The PDK used here is IHP SG13G2 with a modified .lib file: the timing, capacitance and power values were changed, while the .lef, .gds and wire RC files are unchanged. All results below are for the modified .lib, and differ from what the original PDK gives.

### config.mk
export PLATFORM = ihp-sg13g2
export DESIGN_NAME = rv32_div_iter_flat
export DESIGN_NICKNAME = d
export VERILOG_FILES = /design/src/rtl/rv32_mext_pkg.sv /design/src/rtl/rv32_div_iter_if.sv /design/src/rtl/rv32_div_iter.sv /design/src/flat_wrapper.sv
export SDC_FILE = /design/constraint.sdc
export NUM_CORES = 1
export LEC_CHECK = 0
export BUFFER_PORTS_ARGS = -buffer_cell sg13g2_buf_2
export CAP_MARGIN = 30
export CORE_MARGIN = 24
export CORE_UTILIZATION = 40
export CTS_CLUSTER_DIAMETER = 200
export DETAILED_ROUTE_END_ITERATION = 6
export HOLD_SLACK_MARGIN = 0.02
export LIB_FILES = /design/modified/sg13g2_stdcell_typ_1p20V_25C.lib
export SETUP_SLACK_MARGIN = 0.4
export SLEW_MARGIN = 20
export SYNTH_ARGS = -nofsm -noshare
export SYNTH_HDL_FRONTEND = slang
export SYNTH_SLANG_ARGS = --single-unit
export TNS_END_PERCENT = 1
### constraint.sdc
create_clock -name clk -period 6.5 [get_ports clk]
set_input_delay 0.65 -clock clk [delete_from_list [all_inputs] [get_ports clk]]
set_output_delay 0.65 -clock clk [all_outputs]
set_load 0.01 [all_outputs]
### src/rtl/rv32_mext_pkg.sv
// rv32_mext_pkg: RV32M divide op encodings, divider FSM states and XLEN shared with Mul_Div
package rv32_mext_pkg;
  localparam int XLEN = 32;
  typedef enum logic [1:0] {
    OP_DIV  = 2'b00,
    OP_DIVU = 2'b01,
    OP_REM  = 2'b10,
    OP_REMU = 2'b11
  } op_e;
  typedef enum logic [1:0] {
    IDLE = 2'b00,
    CALC = 2'b01,
    DONE = 2'b10
  } state_e;
endpackage

### src/rtl/rv32_div_iter_if.sv
// rv32_div_iter_if: request/result handshake between Mul_Div, the divider and writeback
interface rv32_div_iter_if #(parameter int TAG_W = 5);
  import rv32_mext_pkg::*;
  logic             in_valid;
  logic             in_ready;
  logic [1:0]       op;
  logic [XLEN-1:0]  rs1;
  logic [XLEN-1:0]  rs2;
  logic [TAG_W-1:0] rd_tag;
  logic             flush;
  logic             out_valid;
  logic             out_ready;
  logic [XLEN-1:0]  result;
  logic [TAG_W-1:0] out_tag;
  logic             busy;
  modport master (
    output in_valid, op, rs1, rs2, rd_tag, flush, out_ready,
    input  in_ready, out_valid, result, out_tag, busy
  );
  modport slave (
    input  in_valid, op, rs1, rs2, rd_tag, flush, out_ready,
    output in_ready, out_valid, result, out_tag, busy
  );
endinterface

### src/rtl/rv32_div_iter.sv
// rv32_div_iter: iterative radix-2 restoring divider for DIV/DIVU/REM/REMU
module rv32_div_iter
  import rv32_mext_pkg::*;
(
  input logic           clk,
  input logic           rst_n,
  rv32_div_iter_if.slave d
);
  state_e          state, state_n;
  logic [XLEN-1:0] rem, quo, dvs, a, b, nrem, nquo, fix;
  logic [XLEN:0]   trial, diff;
  logic [4:0]      cnt;
  logic            run, is_rem, neg_q, neg_r, sgn, acc, div0, ovf, last;
  always_comb begin
    sgn   = d.op == OP_DIV || d.op == OP_REM;
    a     = sgn && d.rs1[XLEN-1] ? -d.rs1 : d.rs1;
    b     = sgn && d.rs2[XLEN-1] ? -d.rs2 : d.rs2;
    acc   = d.in_valid & d.in_ready & ~d.flush;
    div0  = d.rs2 == '0;
    ovf   = sgn && d.rs1 == 32'h8000_0000 && d.rs2 == 32'hFFFF_FFFF;
    trial = {rem, quo[XLEN-1]};
    diff  = trial - {1'b0, dvs};
    nrem  = diff[XLEN] ? trial[XLEN-1:0] : diff[XLEN-1:0];
    nquo  = {quo[XLEN-2:0], ~diff[XLEN]};
    fix   = is_rem ? (neg_r ? -nrem : nrem) : (neg_q ? -nquo : nquo);
    last  = run && cnt == 5'd31;
  end
  always_ff @(posedge clk)
    if (!rst_n) state <= IDLE;
    else        state <= state_n;
  always_comb begin
    state_n = d.flush         ? IDLE :
              state == IDLE   ? (acc ? (div0 || ovf ? DONE : CALC) : IDLE) :
              state == CALC   ? (last ? DONE : CALC) :
              d.out_ready     ? IDLE : DONE;
  end
  always_comb begin
    d.in_ready  = state == IDLE;
    d.busy      = state != IDLE;
    d.out_valid = state == DONE;
  end
  // one settling cycle after accept before the first of 32 iterations
  always_ff @(posedge clk)
    if (!rst_n) begin
      d.result  <= '0;
      d.out_tag <= '0;
      run       <= 1'b0;
      cnt       <= '0;
    end else if (acc) begin
      d.out_tag <= d.rd_tag;
      is_rem    <= d.op[1];
      neg_q     <= sgn & (d.rs1[XLEN-1] ^ d.rs2[XLEN-1]);
      neg_r     <= sgn & d.rs1[XLEN-1];
      rem       <= '0;
      quo       <= a;
      dvs       <= b;
      cnt       <= '0;
      run       <= 1'b0;
      if (div0)     d.result <= d.op[1] ? d.rs1 : 32'hFFFF_FFFF;
      else if (ovf) d.result <= d.op[1] ? 32'h0 : 32'h8000_0000;
    end else if (state == CALC) begin
      run <= 1'b1;
      if (run) begin
        rem <= nrem;
        quo <= nquo;
        cnt <= cnt + 5'd1;
      end
      if (last) d.result <= fix;
    end
endmodule

### src/flat_wrapper.sv
// flat-port wrapper written by rule: the top's interface ports become plain ports
module rv32_div_iter_flat import rv32_mext_pkg::*;
  (clk, rst_n, d_in_valid, d_op, d_rs1, d_rs2, d_rd_tag, d_flush, d_out_ready, d_in_ready, d_out_valid, d_result, d_out_tag, d_busy);
  rv32_div_iter_if #(.TAG_W(5)) d_i ();
  input logic clk;
  input logic rst_n;
  input wire logic [$bits(d_i.in_valid)-1:0] d_in_valid;
  input wire logic [$bits(d_i.op)-1:0] d_op;
  input wire logic [$bits(d_i.rs1)-1:0] d_rs1;
  input wire logic [$bits(d_i.rs2)-1:0] d_rs2;
  input wire logic [$bits(d_i.rd_tag)-1:0] d_rd_tag;
  input wire logic [$bits(d_i.flush)-1:0] d_flush;
  input wire logic [$bits(d_i.out_ready)-1:0] d_out_ready;
  output wire logic [$bits(d_i.in_ready)-1:0] d_in_ready;
  output wire logic [$bits(d_i.out_valid)-1:0] d_out_valid;
  output wire logic [$bits(d_i.result)-1:0] d_result;
  output wire logic [$bits(d_i.out_tag)-1:0] d_out_tag;
  output wire logic [$bits(d_i.busy)-1:0] d_busy;
  assign d_i.in_valid = d_in_valid;
  assign d_i.op = d_op;
  assign d_i.rs1 = d_rs1;
  assign d_i.rs2 = d_rs2;
  assign d_i.rd_tag = d_rd_tag;
  assign d_i.flush = d_flush;
  assign d_i.out_ready = d_out_ready;
  assign d_in_ready = d_i.in_ready;
  assign d_out_valid = d_i.out_valid;
  assign d_result = d_i.result;
  assign d_out_tag = d_i.out_tag;
  assign d_busy = d_i.busy;
  rv32_div_iter u_core (.clk(clk), .rst_n(rst_n), .d(d_i));
endmodule
### ihp-sg13g2_excerpts/config.mk
# Some lines of ihp-sg13g2/config.mk
# A value set with ?= is a default, which the design's own settings replace.
export DONT_USE_CELLS += \
sg13g2_lgcp_1 \
sg13g2_sighold \
sg13g2_slgcp_1 \
sg13g2_dfrbp_2
export IO_PLACER_V ?= Metal2
export IO_PLACER_H ?= Metal3
export CORE_MARGIN ?= 17.5
export PLACE_DENSITY ?= 0.65
export MIN_ROUTING_LAYER    ?= Metal2
export MAX_ROUTING_LAYER    ?= Metal5
### ihp-sg13g2_excerpts/tech.lef
# Some lines of ihp-sg13g2/lef/sg13g2_tech.lef
LAYER Metal2
  TYPE ROUTING ;
  DIRECTION VERTICAL ;
  PITCH 0.48 ;
  WIDTH 0.20 ;
END Metal2
LAYER Metal3
  TYPE ROUTING ;
  DIRECTION HORIZONTAL ;
  PITCH 0.42 ;
  WIDTH 0.20 ;
END Metal3
LAYER Metal4
  TYPE ROUTING ;
  DIRECTION VERTICAL ;
  PITCH 0.48 ;
  WIDTH 0.20 ;
END Metal4
LAYER Metal5
  TYPE ROUTING ;
  DIRECTION HORIZONTAL ;
  PITCH 0.42 ;
  WIDTH 0.20 ;
END Metal5
# Some lines of ihp-sg13g2/lef/sg13g2_stdcell.lef
SITE CoreSite
  CLASS CORE ;
  SIZE 0.48 BY 3.78 ;
END CoreSite
### ihp-sg13g2_excerpts/setRC.tcl
# Some lines of ihp-sg13g2/setRC.tcl
# kohm/um and pF/um, for estimates until the routed wires are extracted.
set_layer_rc -layer Metal2 -resistance 2.53519E-03 -capacitance 1.69121E-04
set_layer_rc -layer Metal3 -resistance 1.54329E-03 -capacitance 1.82832E-04
set_layer_rc -layer Metal4 -resistance 6.31424E-04 -capacitance 1.66454E-04
set_layer_rc -layer Metal5 -resistance 6.84051E-04 -capacitance 8.57431E-05
set_wire_rc -signal -resistance 2.07259E-03 -capacitance 1.73072E-04
set_wire_rc -clock -resistance 2.48603E-03 -capacitance 1.44812E-04
### ihp-sg13g2_excerpts/modified/cells.lib
/* modified .lib: these are not the original PDK's values */
/* Excerpt of the modified library that the flow read. Cells: for some kinds of gate, the type with
   the most instances after synthesis (run 1). Some cells of the worst setup path after layout (run
   1) are included. Delay tables are given for some arcs of that path, cut to the rows and columns
   near its slews and loads. Further tables are examples, with their first few index points only.
   Everything else is left out. */
/* /design/modified/sg13g2_stdcell_typ_1p20V_25C.lib (modified) */
library (sg13g2_stdcell_typ_1p20V_25C) {
  delay_model : table_lookup;
  capacitive_load_unit (1,pf);
  leakage_power_unit : "1pW";
  time_unit : "1ns";
  voltage_unit : "1V";
  nom_voltage : 1.2;
  power_lut_template (POWER_7x7ds1) {
    variable_1 : input_transition_time;
    variable_2 : total_output_net_capacitance;
  }
  lu_table_template (TIMING_DELAY_7x7ds1) {
    variable_1 : input_net_transition;
    variable_2 : total_output_net_capacitance;
  }
  power_lut_template (passive_POWER_7x1ds1) {
    variable_1 : input_transition_time;
  }
  cell (sg13g2_a21oi_1) {
    area : 9.072;
    cell_leakage_power : 122.49;
    pin (Y) {
      direction : "output";
      function : "!((A1*A2)+B1)";
      timing () {
        related_pin : "A1";
        timing_sense : negative_unate;
        timing_type : combinational;
        cell_fall (TIMING_DELAY_7x7ds1) {
          index_1 ("0.0186, 0.0966, 0.174");
          index_2 ("0.001, 0.0234");
          values ( \
            "0.0272462, 0.0926511", \
            "0.0473565, 0.121638", \
            "0.0599377, 0.147133" \
          );
        }
      }
    }
    pin (A1) {
      direction : "input";
      capacitance : 0.00334545;
    }
    pin (A2) {
      direction : "input";
      capacitance : 0.00338493;
    }
    pin (B1) {
      direction : "input";
      capacitance : 0.0031949;
    }
  }
  cell (sg13g2_and2_1) {
    area : 9.072;
    cell_leakage_power : 177.517;
    pin (X) {
      direction : "output";
      function : "(A*B)";
      timing () {
        related_pin : "B";
        timing_sense : positive_unate;
        timing_type : combinational;
        cell_rise (TIMING_DELAY_7x7ds1) {
          index_1 ("0.0186, 0.0966, 0.174");
          index_2 ("0.001, 0.0234");
          values ( \
            "0.0758249, 0.149486", \
            "0.108907, 0.183413", \
            "0.13146, 0.207248" \
          );
        }
      }
    }
    pin (A) {
      direction : "input";
      capacitance : 0.00333075;
    }
    pin (B) {
      direction : "input";
      capacitance : 0.00332232;
    }
  }
  cell (sg13g2_buf_1) {
    area : 7.2576;
    cell_leakage_power : 200.777;
    pin (X) {
      direction : "output";
      function : "A";
      timing () {
        related_pin : "A";
        timing_sense : positive_unate;
        timing_type : combinational;
        cell_rise (TIMING_DELAY_7x7ds1) {
          index_1 ("0.0186, 0.0966, 0.174, 0.3294");
          index_2 ("0.0234, 0.039");
          values ( \
            "0.0991709, 0.136646", \
            "0.128336, 0.165872", \
            "0.14687, 0.184335", \
            "0.174325, 0.21172" \
          );
        }
      }
    }
    pin (A) {
      direction : "input";
      capacitance : 0.00205968;
    }
  }
  cell (sg13g2_dfrbpq_1) {
    area : 48.9888;
    cell_leakage_power : 694.302;
    pin (Q) {
      direction : "output";
      function : "IQ";
      timing () {
        related_pin : "CLK";
        timing_sense : non_unate;
        timing_type : rising_edge;
        cell_fall (TIMING_DELAY_7x7ds1) {
          index_1 ("0.0186, 0.0966");
          index_2 ("0.001, 0.0234, 0.039");
          values ( \
            "0.146571, 0.198662, 0.231544", \
            "0.182299, 0.23451, 0.267523" \
          );
        }
      }
    }
    pin (CLK) {
      direction : "input";
      capacitance : 0.00246502;
      internal_power () {
        rise_power (passive_POWER_7x1ds1) {
          index_1 ("0.0186, 0.0966, 0.174");
          values ( \
            "0.0125934, 0.012153, 0.0121831" \
          );
        }
      }
    }
    pin (D) {
      direction : "input";
      capacitance : 0.00126346;
    }
    pin (RESET_B) {
      direction : "input";
      capacitance : 0.00452713;
    }
    ff (IQ,IQN) {
      clear : "RESET_B'";
      clocked_on : "CLK";
      next_state : "D";
    }
  }
  cell (sg13g2_inv_1) {
    area : 5.4432;
    cell_leakage_power : 61.7431;
    pin (Y) {
      direction : "output";
      function : "!(A)";
      timing () {
        related_pin : "A";
        timing_sense : negative_unate;
        timing_type : combinational;
        cell_rise (TIMING_DELAY_7x7ds1) {
          index_1 ("0.0186, 0.0966");
          index_2 ("0.001, 0.0234, 0.039");
          values ( \
            "0.0211816, 0.0874438, 0.131981", \
            "0.0410284, 0.1312, 0.177512" \
          );
        }
      }
    }
    pin (A) {
      direction : "input";
      capacitance : 0.00246601;
    }
  }
  cell (sg13g2_mux2_1) {
    area : 18.144;
    cell_leakage_power : 453.264;
    pin (X) {
      direction : "output";
      function : "(!S*A0)+(S*A1)";
      timing () {
        related_pin : "A0";
        timing_sense : positive_unate;
        timing_type : combinational;
        cell_rise (TIMING_DELAY_7x7ds1) {
          index_1 ("0.0186, 0.0966");
          index_2 ("0.001, 0.0234, 0.039");
          values ( \
            "0.0707639, 0.134018, 0.173778", \
            "0.102573, 0.166126, 0.205972" \
          );
        }
      }
    }
    pin (A0) {
      direction : "input";
      capacitance : 0.00336447;
    }
    pin (A1) {
      direction : "input";
      capacitance : 0.00349038;
    }
    pin (S) {
      direction : "input";
      capacitance : 0.00611088;
    }
  }
  cell (sg13g2_nand2_1) {
    area : 7.2576;
    cell_leakage_power : 159.241;
    pin (Y) {
      direction : "output";
      function : "!(A*B)";
    }
    pin (A) {
      direction : "input";
      capacitance : 0.00314566;
    }
    pin (B) {
      direction : "input";
      capacitance : 0.00324615;
    }
  }
  cell (sg13g2_nand2b_1) {
    area : 9.072;
    pin (Y) {
      direction : "output";
      function : "!(!A_N*B)";
      timing () {
        related_pin : "B";
        timing_sense : negative_unate;
        timing_type : combinational;
        cell_rise (TIMING_DELAY_7x7ds1) {
          index_1 ("0.0186, 0.0966");
          index_2 ("0.001, 0.0234");
          values ( \
            "0.0201407, 0.0696751", \
            "0.0403012, 0.103048" \
          );
        }
      }
    }
    pin (A_N) {
      direction : "input";
      capacitance : 0.00244398;
    }
    pin (B) {
      direction : "input";
      capacitance : 0.00329765;
    }
  }
  cell (sg13g2_nor2_1) {
    area : 7.2576;
    cell_leakage_power : 74.6312;
    pin (Y) {
      direction : "output";
      function : "!(A+B)";
      timing () {
        related_pin : "B";
        timing_sense : negative_unate;
        timing_type : combinational;
        cell_fall (TIMING_DELAY_7x7ds1) {
          index_1 ("0.0186, 0.0966");
          index_2 ("0.001, 0.0234");
          values ( \
            "0.0162346, 0.054568", \
            "0.0319654, 0.0886379" \
          );
        }
      }
    }
    pin (A) {
      direction : "input";
      capacitance : 0.00285824;
    }
    pin (B) {
      direction : "input";
      capacitance : 0.00274392;
    }
  }
  cell (sg13g2_o21ai_1) {
    area : 9.072;
    cell_leakage_power : 226.686;
    pin (Y) {
      direction : "output";
      function : "!((A1+A2)*B1)";
      timing () {
        related_pin : "A2";
        timing_sense : negative_unate;
        timing_type : combinational;
        cell_rise (TIMING_DELAY_7x7ds1) {
          index_1 ("0.0186, 0.0966");
          index_2 ("0.001, 0.0234");
          values ( \
            "0.0625777, 0.231509", \
            "0.0940502, 0.269631" \
          );
        }
      }
      internal_power () {
        related_pin : "B1";
        rise_power (POWER_7x7ds1) {
          index_1 ("0.0186, 0.0966, 0.174");
          index_2 ("0.001, 0.0234, 0.039");
          values ( \
            "0.00136365, 0.00177718, 0.00177104", \
            "0.00124016, 0.00158713, 0.0016185", \
            "0.00135955, 0.00147065, 0.00158044" \
          );
        }
      }
    }
    pin (A1) {
      direction : "input";
      capacitance : 0.00316926;
    }
    pin (A2) {
      direction : "input";
      capacitance : 0.00314016;
    }
    pin (B1) {
      direction : "input";
      capacitance : 0.00301705;
    }
  }
  cell (sg13g2_or2_1) {
    area : 9.072;
    cell_leakage_power : 135.576;
    pin (X) {
      direction : "output";
      function : "(A+B)";
      timing () {
        related_pin : "A";
        timing_sense : positive_unate;
        timing_type : combinational;
        cell_rise (TIMING_DELAY_7x7ds1) {
          index_1 ("0.0186, 0.0966, 0.174");
          index_2 ("0.001, 0.0234");
          values ( \
            "0.038893, 0.0844153", \
            "0.064536, 0.110419", \
            "0.0810729, 0.127556" \
          );
        }
      }
    }
    pin (A) {
      direction : "input";
      capacitance : 0.00308594;
    }
    pin (B) {
      direction : "input";
      capacitance : 0.0028714;
    }
  }
  cell (sg13g2_tiehi) {
    area : 7.2576;
    cell_leakage_power : 113.229;
    pin (L_HI) {
      direction : "output";
      function : "1";
    }
  }
  cell (sg13g2_xnor2_1) {
    area : 14.5152;
    cell_leakage_power : 200.61;
    pin (Y) {
      direction : "output";
      function : "!(A^B)";
      timing () {
        related_pin : "B";
        timing_sense : non_unate;
        timing_type : combinational;
        cell_fall (TIMING_DELAY_7x7ds1) {
          index_1 ("0.0186, 0.0966, 0.174");
          index_2 ("0.001, 0.0234");
          values ( \
            "0.0321239, 0.105526", \
            "0.0519986, 0.133647", \
            "0.0641586, 0.157605" \
          );
        }
      }
      internal_power () {
        related_pin : "B";
        rise_power (POWER_7x7ds1) {
          index_1 ("0.0186, 0.0966");
          index_2 ("0.001, 0.0234");
          values ( \
            "0.00763647, 0.00760474", \
            "0.00731277, 0.00746412" \
          );
        }
      }
    }
    pin (A) {
      direction : "input";
      capacitance : 0.00517205;
    }
    pin (B) {
      direction : "input";
      capacitance : 0.00468125;
    }
  }
}
(results with the modified .lib)
# [The excerpt's cells in the synthesized netlist (run 1)]
[synth_cell_usage] cell="o21ai_1" count=228 total_area_um2=2068.4
[synth_cell_usage] cell="nand2_1" count=210 total_area_um2=1524.1
[synth_cell_usage] cell="buf_1" count=166 total_area_um2=1204.8
[synth_cell_usage] cell="nor2_1" count=153 total_area_um2=1110.4
[synth_cell_usage] cell="dfrbpq_1" count=144 total_area_um2=7054.4
[synth_cell_usage] cell="xnor2_1" count=113 total_area_um2=1640.2
[synth_cell_usage] cell="inv_1" count=111 total_area_um2=604.2
[synth_cell_usage] cell="a21oi_1" count=107 total_area_um2=970.7
[synth_cell_usage] cell="nand2b_1" count=57 total_area_um2=517.1
[synth_cell_usage] cell="and2_1" count=28 total_area_um2=254.0
[synth_cell_usage] cell="or2_1" count=21 total_area_um2=190.5
[synth_cell_usage] cell="mux2_1" count=8 total_area_um2=145.2
[synth_cell_usage] cell="tiehi" count=1 total_area_um2=7.3
[synth_cell_usage] cell="types not in the excerpt (27)" count=576 total_area_um2=7013.9
[synth_cell_usage] cell="all cells" count=1923 total_area_um2=24305.1

# [Worst setup path after layout (run 1), arc by arc]
# With extracted wires. A load is pins plus wire; the timer also models wire resistance, so a delay can differ from the table's value at that load.
[layout_path_start] kind="reg-to-reg" launch_clock_arrival_ns=0.2934
[layout_path_arcs] cell="dfrbpq_1" arc="CLK->Q" edges="rise->fall" input_wire_delay_ns=0.0000 input_transition_ns=0.0221 load_cap_pF=0.0312 arc_delay_ns=0.2165
[layout_path_arcs] cell="buf_1" arc="A->X" edges="fall->fall" input_wire_delay_ns=0.0005 input_transition_ns=0.0962 load_cap_pF=0.0189 arc_delay_ns=0.1120
[layout_path_arcs] cell="nand2b_1" arc="B->Y" edges="fall->rise" input_wire_delay_ns=0.0003 input_transition_ns=0.0582 load_cap_pF=0.0165 arc_delay_ns=0.0692
[layout_path_arcs] cell="buf_1" arc="A->X" edges="rise->rise" input_wire_delay_ns=0.0002 input_transition_ns=0.0648 load_cap_pF=0.0252 arc_delay_ns=0.1205
[layout_path_arcs] cell="nor2_1" arc="B->Y" edges="rise->fall" input_wire_delay_ns=0.0003 input_transition_ns=0.0936 load_cap_pF=0.0036 arc_delay_ns=0.0378
[layout_path_arcs] cell="o21ai_1" arc="A2->Y" edges="fall->rise" input_wire_delay_ns=0.0000 input_transition_ns=0.0242 load_cap_pF=0.0051 arc_delay_ns=0.0957
[layout_path_arcs] cell="nand3_1" arc="C->Y" edges="rise->fall" input_wire_delay_ns=0.0000 input_transition_ns=0.1013 load_cap_pF=0.0151 arc_delay_ns=0.1332
[layout_path_arcs] cell="a221oi_1" arc="A2->Y" edges="fall->rise" input_wire_delay_ns=0.0002 input_transition_ns=0.1151 load_cap_pF=0.0420 arc_delay_ns=0.3579
[layout_path_arcs] cell="a21oi_2" arc="A1->Y" edges="rise->fall" input_wire_delay_ns=0.0005 input_transition_ns=0.3934 load_cap_pF=0.0342 arc_delay_ns=0.1652
[layout_path_arcs] cell="xnor2_1" arc="B->Y" edges="fall->rise" input_wire_delay_ns=0.0002 input_transition_ns=0.1258 load_cap_pF=0.0255 arc_delay_ns=0.1856
[layout_path_arcs] cell="buf_1" arc="A->X" edges="rise->rise" input_wire_delay_ns=0.0005 input_transition_ns=0.1856 load_cap_pF=0.0365 arc_delay_ns=0.1802
[layout_path_arcs] cell="buf_1" arc="A->X" edges="rise->rise" input_wire_delay_ns=0.0003 input_transition_ns=0.1330 load_cap_pF=0.0318 arc_delay_ns=0.1571
[layout_path_arcs] cell="a21oi_1" arc="A1->Y" edges="rise->fall" input_wire_delay_ns=0.0001 input_transition_ns=0.1166 load_cap_pF=0.0064 arc_delay_ns=0.0692
[layout_path_arcs] cell="nand3b_1" arc="A_N->Y" edges="fall->fall" input_wire_delay_ns=0.0000 input_transition_ns=0.0484 load_cap_pF=0.0105 arc_delay_ns=0.1128
[layout_path_arcs] cell="nor4_2" arc="A->Y" edges="fall->rise" input_wire_delay_ns=0.0001 input_transition_ns=0.0896 load_cap_pF=0.0226 arc_delay_ns=0.1956
[layout_path_arcs] cell="nand3_1" arc="A->Y" edges="rise->fall" input_wire_delay_ns=0.0005 input_transition_ns=0.1846 load_cap_pF=0.0491 arc_delay_ns=0.3168
[layout_path_arcs] cell="o21ai_1" arc="A1->Y" edges="fall->rise" input_wire_delay_ns=0.0019 input_transition_ns=0.3245 load_cap_pF=0.0056 arc_delay_ns=0.1916
[layout_path_arcs] cell="xnor2_1" arc="B->Y" edges="rise->fall" input_wire_delay_ns=0.0000 input_transition_ns=0.1330 load_cap_pF=0.0038 arc_delay_ns=0.0688
[layout_path_arcs] cell="o21ai_1" arc="A1->Y" edges="fall->rise" input_wire_delay_ns=0.0000 input_transition_ns=0.0447 load_cap_pF=0.0050 arc_delay_ns=0.1118
[layout_path_arcs] cell="and2_1" arc="B->X" edges="rise->rise" input_wire_delay_ns=0.0000 input_transition_ns=0.0978 load_cap_pF=0.0060 arc_delay_ns=0.1260
[layout_path_end] arrival_ns=3.3227 required_ns=6.6842 slack_ns=3.3615

(results with the modified .lib)
==> results of run 1 <==
[cells by family after synthesis]
kind of cell	share of synthesized area, %
xor+xnor	10.81
flops	29.02
simple gates	27.27
mux	0.5972
buf+inv	13.15
other cells	0.02986
compound gates	19.12
[power by group through the flow]
stage	Clock, mW	Combinational [mW]	Sequential, mW
final	0.914	0.494	1.56
after global routing	0.965	0.551	1.57
after CTS	0.920	0.488	1.56
after detailed placement	0	0.484	1.57
after global placement	0	0.476	1.57
after floorplan	0	0.461	1.51
[per-layer routing]
metal	up-vias	global-route usage, %	wire length [um]
Metal2	6173	21.89	30210
Metal1	6689	-	-
Metal3	440	13.61	25000
Metal5	-	0	93
Metal4	6	0.3434	2983
[how the worst max path moves through the flow]
| stage | from | endpoint | cells past startpoint |
|---|---|---|---|
| 2_1_floorplan | d_rs2[1] | u_core.d.result[3] | 16 |
| 3_3_place_gp | d_rs2[0] | u_core.d.result[13] | 15 |
| 3_5_place_dp | d_rs2[0] | u_core.d.result[13] | 15 |
| 4_1_cts | u_core.rem[9] | u_core.d.result[29] | 19 |
| 5_1_grt | u_core.rem[9] | u_core.d.result[24] | 19 |
| 6_report | u_core.rem[9] | u_core.d.result[24] | 19 |
[state kept, by name, indices dropped and copies added (netlist names), 2 cells and up]
signal            count
u_core.d.result      32
u_core.dvs           32
u_core.quo           32
u_core.rem           32
u_core.cnt            5
u_core.d.out_tag      5
u_core.state          2
[worst min-delay path, cell delays in order, from the launching register on]
cell      delay (ps)
dfrbpq_1         160
nand2_1           30
a21oi_1           30
[layout by cell type, fill, tap and decap left out, types with 7 or more instances in the layout]
cell and count:
nor3_1 59, and3_1 10, nor4_1 32, nand2b_1 57, nor2_1 153, mux2_1 8, dfrbpq_1 144, inv_1 127
nand3b_1 11, xor2_1 68, buf_2 115, nand2b_2 7, nor2b_1 37, and4_1 9, a221oi_1 38, a21oi_1 107
or3_1 14, buf_1 115, xnor2_1 113, nand3_1 44, o21ai_1 228, and2_1 28, a22oi_1 63, a21o_1 27
tiehi 144, nor4_2 9, nand2_1 210, buf_8 33, buf_16 16, nand4_1 27, or4_1 7, or2_1 21
[stage by stage]
| step | setup WS, ps | cell area, um2 | utilization, % |
|---|---|---|---|
| global route | 3067 | 26240 | 44.04 |
| global placement | 3225 | 24650 | 41.37 |
| finish | 3362 | 26240 | 44.04 |
| CTS | 3402 | 26240 | 44.04 |
| detailed placement | 3159 | 24650 | 41.37 |
| floorplan | 4001 | 25350 | - |
[layout make-up]
class | count | area (um2) | area share [%]
Inverter | 113 | 618.7 | 2.358
Multi-Input combinational cell | 1401 | 14050 | 53.55
Clock buffer | 49 | 1504 | 5.733
Clock inverter | 16 | 87.09 | 0.3320
Timing Repair Buffer | 230 | 1878 | 7.158
Sequential cell | 144 | 7054 | 26.89
Tie cell | 144 | 1045 | 3.983
==> run_results.csv, run 1 <==
group,metric,value,unit
run_status,status,"finished, violations left",
run_status,violations,"max-fanout violations",
critical_path,crit_family,"simple AND/OR/NAND/NOR gates",
critical_path,ff2ff_setup_slack,3360,ps
critical_path,cpMostUsedCell,"buf_1",
sta,min_period,3139,ps
pwr,powerDensity,113.3,nW/um2
yosys,synth-main-ff-cell,"dfrbpq_1",
pwr,seqPwrFrac,52.6,%
sta,max_freq,0.3186,GHz
cts,clock_latency,300,ps
drt,wl,58290,um
cts,htree_num_levels,5,
cts,cts_made_buffers,49,
sta,fin_setup_tns,0,ps
cts,cts.repair.resized,0,
layout,stdcell_count,2097,
yosys,ys_seq_area_share,29.02,%
drt,vias,13308,
pwr,pwr-share-clk,30.7,%
critical_path,path_class,"flip-flop to flip-flop",
grt,grt.total_usage,8.743,%
layout,layout-drive-gt1-share,9.347,%
sta,slew_headroom,79.40,%
critical_path,cp_num_buf_inv,4,
cts,clk_pin_slew_worst_paths,20,ps
floorplan,die_area,86740,um2
grt,antenna_found_initial,0,
sta,slew_violations,0,
yosys,avgSynthCellArea,12.64,um2
sta,timing.final.crit_share,48.28,%
yosys,synth-seq-cells,144,
critical_path,critPathLaunchType,"flip-flop",
layout,layout.nets,2159,
yosys,syn_area,24310,um2
grt,gr-total-overflow,0,
critical_path,reg2reg_depth,19,
drt,drc,0,
critical_path,critical_path_required,6680,ps
pwr,p_int,2.263,mW
drt,postRouteAntennaNets,0,
yosys,ys_top_cells_by_area,"dfrbpq_1 29%, o21ai_1 8.5%, xnor2_1 6.7%",
critical_path,crit_chain,"buf_1 > nand2b_1 > buf_1 > nor2_1 > o21ai_1 > nand3_1 > a221oi_1 > a21oi_2 > xnor2_1 > buf_1 > buf_1 > a21oi_1 > nand3b_1 > nor4_2 > nand3_1 > o21ai_1 > xnor2_1 > o21ai_1 > and2_1",
critical_path,worstPathArrival,3320,ps
floorplan,nWellTaps,0,
placement,dp_cells,2032,
yosys,synth_top_area_cell,"dfrbpq_1",
drt,drtIter0Drc,890,
cts,cts_root_buffer,"buf_8",
drt,vias_per_cell,6.346,
pwr,combPwrFrac,16.6,%
sta,fin_hold_ws,260.3,ps
floorplan,die_h,294.5,um
sta,finalSetupViolCount,0,
critical_path,r2r-end,"u_core.d.result[24]",
cts,cts_hold_buffers,0,
pwr,finalPower,2.972,mW
yosys,synth.distinct_cells,40,
min_path,min_from,"u_core.d.out_tag[2]",
pwr,switchingPower,0.7053,mW
drt,wl_per_cell,27.80,um
job,maxCapViolCount,0,
layout,n_fill_cell,3746,
placement,io_buffers,115,
yosys,synth_top_area_share,29.02,%
yosys,netlist_instances,1923,
floorplan,rows,64,
critical_path,crit_fanout,8,
sta,drv_fanout,1,
critical_path,r2r-start,"u_core.rem[9]",
pwr,power_switching_share,23.73,%
sta,tightest_slew,516.4,ps
grt,grt_max_degree,17,
floorplan,start_util,40.80,%
critical_path,cp-end-kind,"flip-flop",
placement,routabilityCongestion,0.5086,
floorplan,core,59570,um2
min_path,hold_class,"flip-flop to flip-flop",
yosys,netlist_top_cells_count,"228 x o21ai_1, 210 x nand2_1, 166 x buf_1, 153 x nor2_1, 144 x dfrbpq_1",
grt,grt_first_pass_wirelength,89420,um
floorplan,io_pins,116,
critical_path,cp_slowest_stage_delay,360,ps
yosys,yosysWarnings,1,
sta,hold_viol,0,
min_path,hold_end,"u_core.d.out_tag[2]",
cts,cts.sinks,144,
pwr,p_leak,4115,nW
yosys,yosysMostFrequentCell,"o21ai_1",
sta,grt_setup_unrepaired,"false",
min_path,worstHoldPathCells,2,
layout,syn_to_final_growth,7.935,%
cts,cts_tree,"built",
pwr,vdd_drop_max,2.210,mV
floorplan,die_w,294.5,um
drt,first_pass_iters,5,
critical_path,critPathSlowestCell,"a221oi_1",
grt,grt_pass1_vias,13135,
sta,fin_skew,12.57,ps
cts,post-cts-setup-buffer-count,0,
placement,post-dp-hpwl,47550,um
cts,cts_buffer_depth,3,
layout,antenna_cells,0,
No activity file was read; power rests on OpenSTA's default activity.
==> inputs of run 2 (changes only) <==
- ABC_AREA: unset -> 1
- clock period: 6.5 -> 2.92 ns (I/O delays scaled with it)
(results with the modified .lib)
==> run 2 against run 1 <==
The flow finishes with violations (max-fanout violations, negative setup slack). Clock-buffer cell count did not move. Global-route usage fell by 0.42 points. Design area fell by 3.3%. Wire length fell by 18%. Hold slack got worse by 120 ps. Clock skew fell by 3.2 ps. Register-to-register slack got worse by 3400 ps. Sequential power rose by 120%. Setup slack got worse by 3400 ps. Synthesized cell count fell by 14%.
==> run_results.csv, run 2 <==
group,metric,value,unit
grt,metal3_usage,12.33,%
critical_path,cpMostUsedCell,"nor2b_2",
grt,grt_first_pass_wirelength,75330,um
pwr,vdd_drop_max,6.315,mV
placement,io_buffers,115,
layout,layout.nets,2232,
critical_path,path_class,"flip-flop to flip-flop",
yosys,yosysWarnings,1,
sta,drv_fanout,1,
pwr,finalPower,6.682,mW
critical_path,critPathSlowestCell,"dfrbpq_1",
job,maxCapViolCount,0,
cts,htree_num_levels,5,
min_path,hold_class,"primary input to flip-flop",
floorplan,start_util,40.48,%
yosys,ys_seq_area_share,34.64,%
drt,postRouteAntennaNets,0,
sta,hold_viol,0,
sta,finalSetupViolCount,6,
yosys,synth-seq-cells,144,
yosys,syn_area,20370,um2
cts,cts_tree,"built",
grt,grt_use_metal2,21.58,%
drt,drc,0,
sta,fin_ws,-26.57,ps
yosys,ys_top_cells_by_area,"dfrbpq_1 35%, nor2_1 11%, a21oi_1 9.0%",
sta,grt_setup_unrepaired,"true",
yosys,synth_top_area_cell,"dfrbpq_1",
yosys,synth.distinct_cells,36,
yosys,avgSynthCellArea,12.27,um2
layout,antenna_cells,0,
floorplan,io_pins,116,
drt,vias,11946,
placement,dp_cells,2104,
yosys,netlist_top_cells_count,"299 x nor2_1, 204 x inv_1, 203 x a21oi_1, 202 x o21ai_1, 144 x dfrbpq_1",
floorplan,core,50310,um2
drt,first_pass_iters,4,
grt,busiest_layer,"Metal2",
yosys,netlist_instances,1660,
placement,routabilityCongestion,0.5029,
critical_path,worstPathArrival,3140,ps
grt,grt_util_metal4,0.3560,%
floorplan,die_h,273.6,um
drt,drtIter0Drc,707,
floorplan,die_area,74880,um2
layout,final_cell_mix,"284 x nor2_1, 245 x buf_1, 217 x inv_1",
drt,vias_per_cell,5.505,
floorplan,die_w,273.6,um
sta,slew_headroom,82.00,%
layout,final_common_cell,"nor2_1",
cts,clk_pin_slew_worst_paths,20,ps
yosys,yosysMostFrequentCell,"nor2_1",
layout,layout-drive-gt1-share,14.52,%
cts,cts_buffer_depth,3,
cts,cts.sinks,144,
run_status,violations,"max-fanout violations, negative setup slack",
sta,tightest_slew,451.4,ps
grt,grt_pass1_vias,11847,
critical_path,critPathLaunchType,"flip-flop",
yosys,synth_top_area_share,34.64,%
sta,fin_skew,9.324,ps
sta,fin_setup_tns,-64.62,ps
pwr,p_leak,3075,nW
grt,gr-total-overflow,0,
critical_path,crit_fanout,3,
grt,grt_max_degree,17,
layout,stdcell_count,2170,
drt,wl,48050,um
yosys,synth-main-ff-cell,"dfrbpq_1",
critical_path,critical_path_required,3110,ps
critical_path,cp_slowest_stage_delay,190,ps
drt,wl_per_cell,22.14,um
cts,cts_root_buffer,"buf_8",
cts,cts_hold_buffers,0,
sta,max_freq,0.3394,GHz
pwr,powerDensity,263.4,nW/um2
critical_path,cp-end-kind,"flip-flop",
floorplan,rows,59,
floorplan,nWellTaps,0,
layout,syn_to_final_growth,24.54,%
sta,timing.final.crit_share,100.9,%
cts,cts_made_buffers,49,
grt,grt.total_usage,8.319,%
sta,min_period,2947,ps
run_status,status,"finished, violations left",
grt,antenna_found_initial,0,
cts,clock_latency,300,ps
placement,post-dp-hpwl,39420,um
sta,slew_violations,0,
[run 2: changes by cell type after synthesis, sizes merged, moves of 26 or more]
| cell | previous run | this run |
|---|---|---|
| xnor2 | 113 | 58 |
| nor4 | 41 | 4 |
| a22oi | 63 | 19 |
| and2 | 29 | 1 |
| nand2b | 64 | 31 |
| inv | 113 | 217 |
| a21oi | 109 | 210 |
| nor2 | 155 | 318 |
| a221oi | 38 | 2 |
| nand2 | 213 | 127 |
| buf | 264 | 79 |
| o21ai | 228 | 202 |
| xor2 | 68 | 14 |
[run 2: logic make-up (layout without fill, tap and decap cells)]
| logic type | after synthesis | in the layout | synth area share, % |
|---|---|---|---|
| buffers and inverters | 297 | 664 | 10.62 |
| xor gates and xnor gates | 72 | 72 | 5.132 |
| and+or+nand+nor | 706 | 706 | 29.42 |
| AOI/OAI and AO/OA | 439 | 439 | 20.07 |
| muxes | 1 | 1 | 0.08909 |
| other | 1 | 144 | 0.03564 |
| DFF | 144 | 144 | 34.64 |
[run 2: repair_timing]
action,4_1_cts,5_1_grt
setup buffers,0,1
endpoints found under the setup margin,35,47
resized for setup,8,35
pin swaps,0,5
[run 2: final timing paths]
path / to / cells after the start / slack [ps] / startpoint
hold / removal: u_core.d.out_tag[1] / 3 / 140 / d_rd_tag[1]
hold reg to reg: u_core.rem[20] / 2 / 260 / u_core.rem[20]
setup / recovery: u_core.d.result[31] / 48 / -30 / u_core.rem[0]
setup reg to reg: u_core.d.result[31] / 48 / -30 / u_core.rem[0]
[run 2: through the flow]
| stage | setup slack [ps] | utilization, % | hold slack, ps | instance area, um2 |
|---|---|---|---|---|
| CTS | -8.045 | 50.06 | 114.7 | 25190 |
| finish | -26.57 | 50.41 | 138.7 | 25370 |
| global placement | -94.18 | 46.82 | 257.4 | 23550 |
| detailed placement | -127.0 | 46.82 | 260.2 | 23550 |
| global route | -358.3 | 50.41 | 106.2 | 25370 |
| floorplan | 180.1 | - | 247.8 | 21400 |
[run 2: area by class of cell]
type / instances / area (um2)
Tie cell: 144 / 1045
Sequential cell: 144 / 7056
Multi-Input combinational cell: 1218 / 11330
Clock inverter: 16 / 87.09
Inverter: 217 / 1239
Fill cell: 3131 / 24950
Clock buffer: 49 / 1504
Timing Repair Buffer: 382 / 3103
[run 2: worst max-delay path, delay by kind of cell (launching register included)]
kind                   cells  cell delay, ps
and+or+nand+nor           42            2310
AOI/OAI and AO/OA          4             240
DFF                        1             190
buffers and inverters      2             110
[run 2: where the power goes]
part	total (mW)	internal, mW	switching, mW
clock network	2.01	1.31	0.704
registers	3.43	3.34	0.0904
logic	1.24	0.440	0.801
total	6.68	5.08	1.60
[run 2: layer usage]
metal   wire length (um)  part of all wire (%)
Metal2             26720                    56
Metal3             19220                    40
Metal4              2112                   4.4
Metal5                 0                     0
